**src/rtl/riscv_pkg.sv**
```systemverilog
// riscv_pkg
// Shared definitions for the pipelined RISC-V core front end.
//   XLEN         : architectural register / PC width
//   RESET_PC     : default first fetch address after reset
//   NOP_INSTR    : canonical nop (addi x0, x0, 0) used by downstream stages
//                  when they need to insert a bubble
//   fd_payload_t : {pc, instr} pair carried from fetch to decode
package riscv_pkg;

    localparam int unsigned     XLEN      = 32;
    localparam logic [XLEN-1:0] RESET_PC  = 32'h0000_0000;
    localparam logic [XLEN-1:0] NOP_INSTR = 32'h0000_0013;

    typedef struct packed {
        logic [XLEN-1:0] pc;
        logic [XLEN-1:0] instr;
    } fd_payload_t;

endpackage

```
**src/rtl/fetch_fifo.sv**
```systemverilog
// fetch_fifo
// Small instruction buffer between instruction memory and the F/D register.
// Entry 0 is always the head, so the head payload comes straight out of a
// flop with no read-side mux.
// Ports:
//   clk, rst_n  : clock (rising edge), asynchronous active-low reset
//   push        : write push_data behind the current contents
//   push_data   : {pc, instr} to store
//   pop         : drop the head entry (only meaningful while head_valid)
//   flush       : discard all entries; overrides push and pop
//   count       : number of valid entries (0..DEPTH)
//   head_valid  : count != 0
//   head        : payload of the oldest entry
module fetch_fifo
    import riscv_pkg::*;
#(
    parameter int unsigned DEPTH = 2,
    localparam int unsigned CW   = $clog2(DEPTH + 1)
) (
    input  logic          clk,
    input  logic          rst_n,
    input  logic          push,
    input  fd_payload_t   push_data,
    input  logic          pop,
    input  logic          flush,
    output logic [CW-1:0] count,
    output logic          head_valid,
    output fd_payload_t   head
);

    fd_payload_t   entries [DEPTH];
    logic [CW-1:0] wr_idx;

    // A simultaneous pop shifts everything down one slot, so the new entry
    // lands one position lower than the current count.
    assign wr_idx = count - CW'(pop);

    always_ff @(posedge clk or negedge rst_n) begin
        if (!rst_n) begin
            count <= '0;
            for (int i = 0; i < DEPTH; i++) begin
                entries[i] <= '0;
            end
        end else if (flush) begin
            count <= '0;
        end else begin
            for (int i = 0; i < DEPTH; i++) begin
                if (push && wr_idx == CW'(i)) begin
                    entries[i] <= push_data;
                end else if (pop) begin
                    // The top slot picks up a wrapped copy; it is beyond
                    // count afterwards, so its content is irrelevant.
                    entries[i] <= entries[(i + 1) % DEPTH];
                end
            end
            count <= count + CW'(push) - CW'(pop);
        end
    end

    assign head_valid = (count != '0);
    assign head       = entries[0];

    // Upstream credit accounting must never let a push reach a full buffer.
    fifo_no_overflow: assert property (
        @(posedge clk) disable iff (!rst_n)
        (push && !flush) |-> (wr_idx < CW'(DEPTH))
    );

endmodule

```
**src/rtl/riscv_fetch_stage.sv**
```systemverilog
// riscv_fetch_stage
// Instruction fetch stage: owns the PC, issues in-order word fetches and
// buffers returned instructions until decode accepts them.
// Ports:
//   clk_i, reset_ni         : clock (rising edge), asynchronous active-low reset
//   imem_req_o, imem_addr_o : one-cycle fetch request and word address
//   imem_rvalid_i/rdata_i   : in-order response, latency >= 1 cycle
//   redirect_i/redirect_pc_i: flush everything and restart at the target
//   fd_valid_o/fd_ready_i   : handshake with the F/D register (FD_pipeready)
//   fd_pc_o/fd_instr_o      : head {pc, instr}
module riscv_fetch_stage
    import riscv_pkg::*;
#(
    parameter int unsigned      XLEN     = riscv_pkg::XLEN,
    parameter logic [XLEN-1:0]  RESET_PC = riscv_pkg::RESET_PC,
    parameter int unsigned      DEPTH    = 2
) (
    input  logic            clk_i,
    input  logic            reset_ni,
    output logic            imem_req_o,
    output logic [XLEN-1:0] imem_addr_o,
    input  logic            imem_rvalid_i,
    input  logic [XLEN-1:0] imem_rdata_i,
    input  logic            redirect_i,
    input  logic [XLEN-1:0] redirect_pc_i,
    output logic            fd_valid_o,
    input  logic            fd_ready_i,
    output logic [XLEN-1:0] fd_pc_o,
    output logic [XLEN-1:0] fd_instr_o
);

    localparam int unsigned CW = $clog2(DEPTH + 1);
    localparam int unsigned SW = CW + 1;

    logic            run_q;
    logic [XLEN-1:0] pc_q;
    logic [XLEN-1:0] resp_pc_q;
    logic [CW-1:0]   outstanding_q;
    logic [CW-1:0]   discard_q;

    logic [CW-1:0]   fifo_count;
    logic            head_valid;
    fd_payload_t     head;
    fd_payload_t     push_data;

    logic            pop_req;
    logic            fifo_pop;
    logic            fifo_push;
    logic            issue;
    logic [SW-1:0]   credit_used;
    logic [XLEN-1:0] redirect_target;

    // pop_req is the raw handshake; the credit check counts it even in a
    // redirect cycle, which is harmless because a redirect blocks issue anyway.
    assign pop_req   = head_valid & fd_ready_i;
    assign fifo_pop  = pop_req & ~redirect_i;
    assign fifo_push = imem_rvalid_i & (discard_q == '0) & ~redirect_i;

    // Every in-flight request owns a FIFO slot, so capping in-flight plus
    // buffered at DEPTH makes overflow impossible for any memory latency.
    assign credit_used = SW'(outstanding_q) + SW'(fifo_count) - SW'(pop_req);
    assign issue       = run_q & ~redirect_i & (credit_used < SW'(DEPTH));

    assign imem_req_o      = issue;
    assign imem_addr_o     = pc_q;
    assign redirect_target = {redirect_pc_i[XLEN-1:2], 2'b00};

    assign push_data.pc    = resp_pc_q;
    assign push_data.instr = imem_rdata_i;

    // run_q holds off the first request until one full edge after reset
    // release, so memory coming out of the same reset sees a clean start.
    always_ff @(posedge clk_i or negedge reset_ni) begin
        if (!reset_ni) begin
            run_q <= 1'b0;
        end else begin
            run_q <= 1'b1;
        end
    end

    // Redirect replaces discard_q outright: whatever is still in flight after
    // this cycle (a response arriving now is already gone) belongs to the old
    // path, including leftovers from an earlier redirect.
    always_ff @(posedge clk_i or negedge reset_ni) begin
        if (!reset_ni) begin
            pc_q          <= RESET_PC;
            resp_pc_q     <= RESET_PC;
            outstanding_q <= '0;
            discard_q     <= '0;
        end else begin
            outstanding_q <= outstanding_q + CW'(issue) - CW'(imem_rvalid_i);
            if (redirect_i) begin
                pc_q      <= redirect_target;
                resp_pc_q <= redirect_target;
                discard_q <= outstanding_q - CW'(imem_rvalid_i);
            end else begin
                if (issue) begin
                    pc_q <= pc_q + XLEN'(4);
                end
                if (imem_rvalid_i) begin
                    if (discard_q != '0) begin
                        discard_q <= discard_q - CW'(1);
                    end else begin
                        resp_pc_q <= resp_pc_q + XLEN'(4);
                    end
                end
            end
        end
    end

    fetch_fifo #(
        .DEPTH (DEPTH)
    ) u_fifo (
        .clk        (clk_i),
        .rst_n      (reset_ni),
        .push       (fifo_push),
        .push_data  (push_data),
        .pop        (fifo_pop),
        .flush      (redirect_i),
        .count      (fifo_count),
        .head_valid (head_valid),
        .head       (head)
    );

    assign fd_valid_o = head_valid;
    assign fd_pc_o    = head.pc;
    assign fd_instr_o = head.instr;

endmodule
```
**config.mk**
```make
export PLATFORM = ihp-sg13g2
export DESIGN_NAME = riscv_fetch_stage
export DESIGN_NICKNAME = d
export VERILOG_FILES = /design/src/rtl/riscv_pkg.sv /design/src/rtl/fetch_fifo.sv /design/src/rtl/riscv_fetch_stage.sv
export SDC_FILE = /design/constraint.sdc
export NUM_CORES = 1
export LEC_CHECK = 0
export BUFFER_PORTS_ARGS = -buffer_cell sg13g2_buf_4
export CORE_MARGIN = 24
export CORE_UTILIZATION = 40
export DETAILED_ROUTE_END_ITERATION = 16
export SYNTH_ARGS = -nofsm -noshare
export SYNTH_HDL_FRONTEND = slang
export SYNTH_SLANG_ARGS = --single-unit
```
**constraint.sdc**
```tcl
create_clock -name clk_i -period 1.6 [get_ports clk_i]
set_input_delay 0.4 -clock clk_i [delete_from_list [all_inputs] [get_ports clk_i]]
set_output_delay 0.4 -clock clk_i [all_outputs]
set_load 0.005 [all_outputs]
```
==> results of run 1 <==
[cell families (layout without fill, tap and decap cells)]
logic type | after synthesis | in the layout | synth area share
other | 2 | 3 | 0.0007497
XOR/XNOR | 32 | 32 | 0.02399
AO/OA/AOI/OAI | 184 | 184 | 0.08856
AND/OR/NAND/NOR | 372 | 372 | 0.1793
buffers and inverters | 171 | 420 | 0.07066
multiplexers | 153 | 153 | 0.1434
flip-flops | 195 | 195 | 0.4934
[area by class of cell]
cell class,count,area [um2]
fillers,2605,23610
tie cells,3,21.77
multi-input cells,741,8430
flip-flops and latches,195,9556
clock inverters,3,16.33
inverters,14,76.20
clock buffers,49,1504
repair buffers,354,4155
[synthesized netlist by cell type, types with 10 or more instances]
cell type,instances
sg13g2_nor3_1,19
sg13g2_nand3_1,33
sg13g2_and2_1,27
sg13g2_nor2_1,88
sg13g2_nand2_1,31
sg13g2_xnor2_1,25
sg13g2_mux2_1,153
sg13g2_nand4_1,29
sg13g2_dfrbpq_1,195
sg13g2_buf_1,105
sg13g2_and4_1,10
sg13g2_or2_1,15
sg13g2_nand2b_1,12
sg13g2_buf_2,43
sg13g2_nor4_2,10
sg13g2_inv_1,14
sg13g2_o21ai_1,30
sg13g2_a21oi_1,143
sg13g2_nor2b_1,77
[worst min-delay path: cells and delay by family]
family	cells	cell delay (ns)
buffers and inverters	1	0.06
AOI/OAI and AO/OA	1	0.03
and+or+nand+nor	1	0.06
[routing by layer]
layer	share of wire	wire, um	track usage
Metal2	0.48	19530	0.1662
Metal3	0.50	20070	0.1322
Metal4	0.017	699	0.0003569
Metal5	0	0	0
[layout by cell type, fill, tap and decap left out]
cell type / n
sg13g2_dfrbpq_1: 193
sg13g2_buf_4: 182
sg13g2_mux2_1: 153
sg13g2_a21oi_1: 143
sg13g2_buf_1: 122
sg13g2_nor2_1: 88
sg13g2_nor2b_1: 76
sg13g2_buf_8: 45
sg13g2_buf_2: 38
sg13g2_nand3_1: 33
sg13g2_nand2_1: 31
sg13g2_o21ai_1: 30
sg13g2_nand4_1: 29
sg13g2_and2_1: 27
sg13g2_xnor2_1: 25
sg13g2_nor3_1: 19
sg13g2_inv_1: 17
sg13g2_buf_16: 16
sg13g2_or2_1: 15
sg13g2_nand2b_1: 12
sg13g2_and4_1: 10
sg13g2_nor4_2: 10
sg13g2_a21o_1: 8
sg13g2_and3_1: 7
sg13g2_xor2_1: 7
sg13g2_or4_1: 6
sg13g2_nor4_1: 5
sg13g2_a221oi_1: 3
sg13g2_or3_1: 2
sg13g2_tielo: 2
sg13g2_dfrbpq_2: 2
sg13g2_nor2b_2: 1
sg13g2_and3_2: 1
sg13g2_tiehi: 1
[what timing repair did]
item	in CTS	in global routing
endpoints found under the setup margin	7	10
pin swaps	2	4
gates resized for setup	2	4
endpoints found under the hold margin	0	0
setup buffers	4	1
[flip-flops by register name, summed over array words and instances, names as in the netlist]
name / cells
u_fifo.entries: 64
outstanding_q: 2
u_fifo.head: 64
resp_pc_q: 30
imem_addr_o: 30
u_fifo.count: 2
run_q: 1
discard_q: 2
[where the power goes]
group          internal [mW]  switching [mW]
Combinational           2.83            1.72
Clock                   2.97            1.50
Sequential              9.01           0.840
Total                   14.8            4.06
[worst max path at each step]
stage,start,endpoint,depth (start not counted)
3_5_place_dp,redirect_i,u_fifo.entries[57],8
6_report,outstanding_q[1],imem_req_o,5
4_1_cts,outstanding_q[0],imem_req_o,6
3_3_place_gp,redirect_i,u_fifo.entries[37],7
5_1_grt,outstanding_q[0],imem_req_o,6
2_1_floorplan,fd_ready_i,imem_req_o,7
[metrics by stage]
stage	setup TNS (ns)	utilization	hold WS, ns
after floorplan	0	-	0.2802
after detailed placement	-2.594	0.4684	0.2950
after global routing	-0.01762	0.5016	0.1434
after global placement	-1.943	0.4682	0.2957
after CTS	0	0.5013	0.1612
final	0	0.5016	0.1976
==> Flow_metrics.wiki, run 1 <==
{| class="wikitable"
! Metric !! Value
|-
| Worst-case hold path end point || u_fifo.head[16]
|-
| Die outline area || roughly 0.072 mm2
|-
| Unrepaired setup endpoints after global routing || yes
|-
| Half-perimeter wire length after detailed placement || between 30000 and 40000 um
|-
| Largest area contributor in the synthesized netlist || sg13g2_dfrbpq_1
|-
| Slack of the worst reg-to-reg path || ~0.14 ns
|-
| Cell Pwr Density || about 800 mW/mm2
|-
| Startpoint of the lowest-slack register-to-register path || imem_addr_o[6]
|-
| Post-DR wirelength/cell || about 30 um
|-
| Setup-violating endpoint count in the final report || 0
|-
| Post-Synthesis Mean Instance Area || 17.46 um2
|-
| Max Clock Skew || between 0.01 and 0.015 ns
|-
| Library cells used by synthesis || 30
|-
| Worst hold path cell count || 3
|-
| Summed instance area of the synthesized netlist || between 0.015 and 0.02 mm2
|-
| Largest cells by area after synthesis || sg13g2_dfrbpq_1 49%, sg13g2_mux2_1 14%, sg13g2_a21oi_1 6.7%
|-
| CP max stage delay || ~0.2 ns
|-
| Non-filler instance count after layout || around 1400
|-
| Tap cell count || 0
|-
| Most used flip-flop cell after synthesis || sg13g2_dfrbpq_1
|-
| CP max stage cell || sg13g2_dfrbpq_1
|-
| Sequential area share after synthesis || 0.4934
|-
| Clock root cell || sg13g2_buf_8
|-
| Pin count of the biggest net entering global routing || 17
|-
| Worst hold path class || input pin to flop
|-
| Area added between synthesis and finish || 22.72%
|-
| Number of hold-slack violations in the final timing report || 0
|-
| Shortest clock period the worst path allows after layout || about 1.5 ns
|-
| Worst Max-Slew Pin Slew || approximately 0.3 ns
|-
| Share of the clock period used by the worst path after layout || 0.9484
|-
| FF-to-FF End || imem_addr_o[29]
|-
| Overflow after GRT || 0
|-
| Fin. max-slew vios || 0
|-
| Clock transition time at the flip-flop clock pins of the worst setup and hold paths || 0.03 ns
|-
| Worst hold start || imem_rdata_i[16]
|-
| Achievable Freq || 659.0 MHz
|-
| Post-placement worst setup slack || -0.1980 ns
|-
| Total placed cells including tap cells || between 1000 and 1500
|-
| Worst-case headroom to the max-slew limit || 0.8799
|-
| CP endpoint kind || primary output
|-
| Clock buffer count from CTS || between 40 and 50
|-
| VDD IR max || around 15000 uV
|-
| Max-cap check violation count || 0
|-
| Number of antenna violations at the first check in global routing || 0
|-
| Initial Utilization || 0.4088
|-
| Area of the placeable core || 0.04737 mm2
|-
| Number of primary I/O pins || about 170
|-
| Fraction of post-synthesis cell area in the top cell type by area || 0.4934
|-
| First-pass GRT wire length || between 60000 and 70000 um
|-
| Total routing resource utilization after global routing || 0.07397
|-
| Arrival time reported for the critical path endpoint || 1.12 ns
|-
| Net count, final || roughly 1400
|-
| Post-synthesis cell count || 1109
|-
| Clock insertion delay at the later pin of the skew report || between 0.3 and 0.4 ns
|-
| Clock Sink Count || between 150 and 200
|-
| Number of buffers between clock root and the deepest sink || 3
|-
| Run status || finished with violations
|-
| Count of input and output buffers || approximately 160
|-
| Yosys Warn Count || 1
|-
| Sum of internal, switching and leakage power || 18.88 mW
|-
| Maximum net fanout on the critical path || 3
|-
| Buf+Inv Stages, Crit Path || 2
|-
| Die Wd || ~270 um
|-
| DR vias/cell || 6.141
|-
| Detailed Routing Iterations Pass 1 || 4
|-
| Startpoint-to-endpoint class of the critical path || flop to primary output
|-
| Die H || roughly 270 um
|-
| First DRT Iteration DRCs || ~440
|-
| Count of cells along the worst register-to-register path || 9
|-
| Routability congestion estimate || roughly 0.55
|-
| Leakage || approximately 1700 nW
|-
| Worst endpoint required time || between 1 and 1.5 ns
|-
| Count of unresolved DRC violations after routing || 0
|-
| Flop and latch count out of synthesis || between 150 and 200
|-
| CP delay by family, top || simple AND/OR/NAND/NOR gates
|-
| Count of antenna-violating nets left after detailed routing || 0
|-
| Finished layout cell area || roughly 0.024 mm2
|-
| Antenna Diode Count || 0
|-
| Number of vias in the routed layout || between 8000 and 9000
|-
| Via count of the first global-routing pass || 8891
|-
| Instance area at placement || around 0.022 mm2
|-
| Fraction of final layout cells with drive strength greater than 1 || 0.2171
|-
| Wire length reported by the detailed router || just over 40000 um
|-
| Row cnt || 57
|-
| TritonCTS clock tree || built
|-
| CP Cell Sequence || nor2b_2 -> and2_1 -> nand3_1 -> inv_1 -> buf_4
|-
| H-tree Lvls || 5
|-
| Violated checks || max-fanout violations
|-
| Hold-fix buffers, CTS || 0
|-
| Final worst setup slack || a little over 0.08 ns
|-
| Type of element launching the critical path || flop
|-
| Max-fanout violation count || 1
|}
(Power assumes the default switching activity.)
==> run 2: changes to the inputs <==
- CORE_ASPECT_RATIO: unset -> 0.5
==> Flow_metrics.wiki, run 2 (synthesis gave the netlist of run 1 again) <==
{| class="wikitable"
! Metric !! Value
|-
| Fin. max-slew vios || 0
|-
| CP max stage delay || approximately 0.24 ns
|-
| Count of input and output buffers || 162
|-
| Clock root cell || sg13g2_buf_16
|-
| Type of element launching the critical path || flop
|-
| Arrival time reported for the critical path endpoint || 1.08 ns
|-
| Maximum net fanout on the critical path || 8
|-
| Leakage || between 1500 and 2000 nW
|-
| Setup-violating endpoint count in the final report || 0
|-
| Number of primary I/O pins || 167
|-
| Final worst setup slack || ~0.12 ns
|-
| Number of buffers between clock root and the deepest sink || 3
|-
| Net count, final || between 1000 and 1500
|-
| Number of vias in the routed layout || about 8400
|-
| Number of antenna violations at the first check in global routing || 0
|-
| Cell Pwr Density || 844.7 mW/mm2
|-
| Fraction of final layout cells with drive strength greater than 1 || 0.2031
|-
| Share of power burned in the clock network || 0.301
|-
| Total negative setup slack || 0 ns
|-
| Switching power || around 4.3 mW
|-
| TritonCTS clock tree || built
|-
| Unrepaired setup endpoints after global routing || no
|-
| Clock transition time at the flip-flop clock pins of the worst setup and hold paths || 0.02 ns
|-
| Instance area at placement || 0.02215 mm2
|-
| Buf+Inv Stages, Crit Path || 2
|-
| Worst endpoint required time || around 1.2 ns
|-
| Total placed cells including tap cells || between 1000 and 1500
|-
| First DRT Iteration DRCs || between 400 and 500
|-
| Run status || finished with violations
|-
| Max-fanout violation count || 1
|-
| Half-perimeter wire length after detailed placement || 32360 um
|-
| Area of the placeable core || 0.04703 mm2
|-
| Post-placement worst setup slack || -0.05414 ns
|-
| Overflow after GRT || 0
|-
| Die H || a little over 200 um
|-
| Die outline area || about 0.073 mm2
|-
| Area added between synthesis and finish || 26.13%
|-
| Wire length reported by the detailed router || just over 40000 um
|-
| Leading cell types in the layout, fill and taps excluded || 195 x sg13g2_dfrbpq_1, 176 x sg13g2_buf_4, 153 x sg13g2_mux2_1, 143 x sg13g2_a21oi_1, 141 x sg13g2_buf_1
|-
| Non-filler instance count after layout || around 1400
|-
| Max-cap check violation count || 0
|-
| Fill cells || approximately 2600
|-
| Finished layout cell area || around 0.024 mm2
|-
| Worst Max-Slew Pin Slew || roughly 0.30 ns
|-
| First-pass GRT wire length || about 63000 um
|-
| Antenna Diode Count || 0
|-
| Startpoint-to-endpoint class of the critical path || flop to primary output
|-
| Detailed Routing Iterations Pass 1 || 5
|-
| Total routing resource utilization after global routing || 0.07296
|-
| Worst hold path class || input pin to flop
|-
| Post-DR wirelength/cell || 30.03 um
|-
| Via count of the first global-routing pass || about 8800
|-
| Number of hold-slack violations in the final timing report || 0
|-
| WHS || 0.2912 ns
|-
| DR vias/cell || 6.145
|-
| Worst-case headroom to the max-slew limit || 0.8793
|-
| Share of power burned in registers || 0.479
|-
| VDD IR max || 8725 uV
|-
| Sum of internal, switching and leakage power || about 21 mW
|-
| Die Wd || around 360 um
|-
| Share of the clock period used by the worst path after layout || 0.9244
|-
| Internal power contribution || 16.28 mW
|-
| Core Util, Final || 0.5193
|-
| CP max stage cell || sg13g2_dfrbpq_1
|-
| H-tree Lvls || 5
|-
| CP Cell Sequence || o21ai_1 -> nand3_1 -> inv_1 -> buf_4
|-
| CP delay by family, top || flip-flops
|-
| Violated checks || max-fanout violations
|-
| Most frequent standard cell in the layout excluding fill and tap cells || sg13g2_dfrbpq_1
|-
| Routability congestion estimate || roughly 0.48
|-
| Achievable Freq || roughly 680 MHz
|-
| Count of antenna-violating nets left after detailed routing || 0
|-
| Pin count of the biggest net entering global routing || 17
|-
| Row cnt || 40
|-
| Max Clock Skew || about 0.0053 ns
|-
| Clock buffer count from CTS || 49
|-
| Initial Utilization || 0.4117
|-
| Portion of total power attributed to combinational logic || 0.219
|-
| Tap cell count || 0
|-
| Switching Fraction || 0.2108
|-
| Count of unresolved DRC violations after routing || 0
|-
| Clock insertion delay at the later pin of the skew report || 0.29 ns
|-
| CP endpoint kind || primary output
|-
| Shortest clock period the worst path allows after layout || between 1 and 1.5 ns
|-
| Clock Sink Count || just under 200
|}
## run 2: power by group through the flow
stage | logic, mW | registers (mW) | clock network, mW
after floorplan | 3.00 | 9.54 | 0
after global placement | 4.45 | 9.85 | 0
after detailed placement | 4.55 | 9.94 | 0
after CTS | 4.61 | 9.90 | 6.26
after global routing | 4.99 | 10.0 | 6.48
final | 4.53 | 9.89 | 6.21
## run 2: cell type report
class | instances | area, um2 | area share
Timing Repair Buffer | 359 | 4104 | 0.1681
Clock buffer | 49 | 2223 | 0.09102
Inverter | 14 | 76.20 | 0.003121
Multi-Input combinational cell | 741 | 8426 | 0.3450
Clock inverter | 3 | 16.33 | 0.0006687
Tie cell | 3 | 21.77 | 0.0008916
Sequential cell | 195 | 9553 | 0.3912
## run 2: path summary, 6_finish.rpt
check                                 startpoint            endpoint  slack, ns  cells past startpoint
worst max-delay path             u_fifo.count[1]          imem_req_o       0.12                      4
worst min-delay path            redirect_pc_i[5]        resp_pc_q[5]       0.29                      3
worst max register to register    imem_addr_o[7]     imem_addr_o[19]       0.16                      8
worst min register to register  outstanding_q[1]    outstanding_q[1]       0.30                      1
max in group asynchronous               reset_ni     u_fifo.head[52]       0.73                      3
min in group asynchronous               reset_ni  u_fifo.entries[23]       0.47                      2
## run 2: metal layers
layer	wire length [um]	vias up	track usage	share of wire
Metal5	4	-	0	0.000098
Metal4	772	2	0	0.019
Metal3	16230	120	0.1086	0.40
Metal2	23950	3811	0.1914	0.58
Metal1	-	4449	-	-
## run 2: worst reg2reg max path: stages (launching register included)
cell             delay (ns)
sg13g2_dfrbpq_1        0.22
sg13g2_nand4_1         0.12
sg13g2_buf_2           0.12
sg13g2_nor4_2          0.14
sg13g2_buf_2           0.13
sg13g2_nand4_1         0.11
sg13g2_buf_1           0.18
sg13g2_mux2_1          0.17
sg13g2_nor4_2          0.12
## run 2: timing repair
action | 4_1_cts | 5_1_grt
gates resized for setup | 0 | 1
setup buffers | 0 | 4
hold buffers | 0 | 0
setup endpoints to repair | 0 | 10
==> run 3: changes to the inputs <==
- RECOVER_POWER: unset -> 100
==> Flow_metrics.wiki, run 3 (synthesis gave the netlist of run 1 again) <==
{| class="wikitable"
! Metric !! Value
|-
| Run status || finished with violations
|-
| Violated checks || max-fanout violations
|-
| Detailed Routing Iterations Pass 1 || 5
|-
| GR Util Metal3 || 0.1086
|-
| Area added between synthesis and finish || 24.64%
|-
| Achievable Freq || between 600 and 700 MHz
|-
| First-pass GRT wire length || roughly 63000 um
|-
| Core Util, Final || 0.5131
|-
| CP delay by family, top || buffers and inverters
|-
| Leakage || around 1600 nW
|-
| Type of element launching the critical path || input pin
|-
| Shortest clock period the worst path allows after layout || roughly 1.5 ns
|-
| Share of the clock period used by the worst path after layout || 0.9603
|-
| Count of unresolved DRC violations after routing || 0
|-
| Worst endpoint required time || approximately 1.2 ns
|-
| Tap cell count || 0
|-
| CP max stage delay || 0.20 ns
|-
| H-tree Lvls || 5
|-
| Number of buffers between clock root and the deepest sink || 3
|-
| Die H || roughly 200 um
|-
| Metal4 capacity usage during global routing || 0
|-
| Number of hold-slack violations in the final timing report || 0
|-
| Max-cap check violation count || 0
|-
| Die outline area || between 0.07 and 0.08 mm2
|-
| Pin count of the biggest net entering global routing || 17
|-
| Total routing resource utilization after global routing || 0.07296
|-
| Number of antenna violations at the first check in global routing || 0
|-
| Overflow after GRT || 0
|-
| Startpoint-to-endpoint class of the critical path || input pin to primary output
|-
| Net count, final || 1432
|-
| Sum of internal, switching and leakage power || between 20 and 25 mW
|-
| VDD IR max || slightly above 8000 uV
|-
| Worst hold start || redirect_pc_i[5]
|-
| Unrepaired setup endpoints after global routing || no
|-
| Routability congestion estimate || 0.4808
|-
| Fill cells || around 2600
|-
| Count of antenna-violating nets left after detailed routing || 0
|-
| Arrival time reported for the critical path endpoint || between 1 and 1.5 ns
|-
| Antenna Diode Count || 0
|-
| Total negative setup slack || 0 ns
|-
| Number of vias in the routed layout || 8425
|-
| CP max stage cell || sg13g2_dlygate4sd2_1
|-
| Worst hold path class || input pin to flop
|-
| Clock root cell || sg13g2_buf_16
|-
| Max-fanout violation count || 1
|-
| Worst-case headroom to the max-slew limit || 0.8313
|-
| Global Route Metal2 Usage || 0.1914
|-
| Most frequent standard cell in the layout excluding fill and tap cells || sg13g2_dfrbpq_1
|-
| Count of input and output buffers || approximately 160
|-
| First DRT Iteration DRCs || approximately 450
|-
| Crit-path most repeated cell || sg13g2_inv_1
|-
| Startpoint of the worst setup timing path || redirect_i
|-
| Die Wd || 359.1 um
|-
| Fraction of final layout cells with drive strength greater than 1 || 0.1041
|-
| Via count of the first global-routing pass || 8759
|-
| Worst Max-Slew Pin Slew || approximately 0.42 ns
|-
| WHS || slightly below 0.3 ns
|-
| Post-DR wirelength/cell || 30.11 um
|-
| Clock buffer count from CTS || 49
|-
| Clock transition time at the flip-flop clock pins of the worst setup and hold paths || roughly 0.02 ns
|-
| Cell Pwr Density || approximately 840 mW/mm2
|-
| Clock insertion delay at the later pin of the skew report || 0.29 ns
|-
| Clock Sink Count || 195
|-
| Area of the placeable core || between 0.04 and 0.05 mm2
|-
| CP endpoint kind || primary output
|-
| Maximum net fanout on the critical path || 4
|-
| Buf+Inv Stages, Crit Path || 4
|-
| Layer carrying the most global-route usage || Metal2
|-
| Max Clock Skew || 0.004910 ns
|-
| Fin. max-slew vios || 0
|-
| Startpoint of the lowest-slack register-to-register path || resp_pc_q[9]
|-
| Half-perimeter wire length after detailed placement || around 32000 um
|-
| Leading cell types in the layout, fill and taps excluded || 195 x sg13g2_dfrbpq_1, 189 x sg13g2_buf_1, 153 x sg13g2_mux2_1, 143 x sg13g2_a21oi_1, 88 x sg13g2_nor2_1
|-
| Number of primary I/O pins || approximately 170
|-
| Row cnt || 40
|-
| CP Cell Sequence || dlygate4sd2_1 -> inv_1 -> and2_1 -> nand3_1 -> inv_1 -> buf_4
|-
| Slack of the worst reg-to-reg path || about 0.13 ns
|-
| Initial Utilization || 0.4117
|-
| Wire length reported by the detailed router || about 41000 um
|-
| Setup-violating endpoint count in the final report || 0
|-
| TritonCTS clock tree || built
|-
| DR vias/cell || just over 6
|}
## run 3: changes by cell type in the layout (fill, tap and decap cells not counted), sizes merged
cell | previous run | this run
buf | 408 | 324
dlygate4sd2 | 0 | 84
## run 3: cell type report
class | count | area [um2] | share of cell area
sequential | 195 | 9553 | 0.3959
multi-input combinational | 741 | 8393 | 0.3478
timing repair buffer | 359 | 3848 | 0.1595
clock buffer | 49 | 2223 | 0.09211
inverter | 14 | 76.20 | 0.003158
tie | 3 | 21.77 | 0.0009023
clock inverter | 3 | 16.33 | 0.0006767
## run 3: layer usage
layer	vias to the layer above	routed length [um]
Metal1	4439	-
Metal4	2	827
Metal3	130	16260
Metal5	-	13
Metal2	3854	23970
## run 3: path summary, 6_finish.rpt
check                                        end  cells after the start
worst max register to register     resp_pc_q[28]                      6
min in group asynchronous        u_fifo.head[48]                      2
worst min-delay path                resp_pc_q[5]                      3
worst min register to register  outstanding_q[1]                      1
worst max-delay path                  imem_req_o                      6
max in group asynchronous         u_fifo.head[5]                      4
## run 3: through the flow
| step | instance area, um2 | setup slack [ns] | instances |
|---|---|---|---|
| 3_3_place_gp | 22140 | 0.02586 | 1307 |
| 6_report | 24130 | 0.06350 | 1364 |
| 2_1_floorplan | 19370 | 0.1790 | 1110 |
| 5_1_grt | 24130 | 0.01480 | 1364 |
| 3_5_place_dp | 22150 | -0.05414 | 1308 |
| 4_1_cts | 24390 | 0.02166 | 1360 |
## run 3: repair_timing
action | 4_1_cts | 5_1_grt
setup buffers | 0 | 4
hold buffers | 0 | 0
setup endpoints to repair | 0 | 10
gates resized for setup | 0 | 1
## run 3: report_power, final
group | switching (mW) | internal [mW] | total, mW
combinational | 1.71 | 2.57 | 4.28
clock | 1.77 | 4.44 | 6.21
sequential | 0.795 | 9.02 | 9.81
## run 3: worst min-delay path, stage by stage
cell            delay (ns)
sg13g2_buf_4          0.06
sg13g2_inv_1          0.03
sg13g2_a21oi_1        0.05
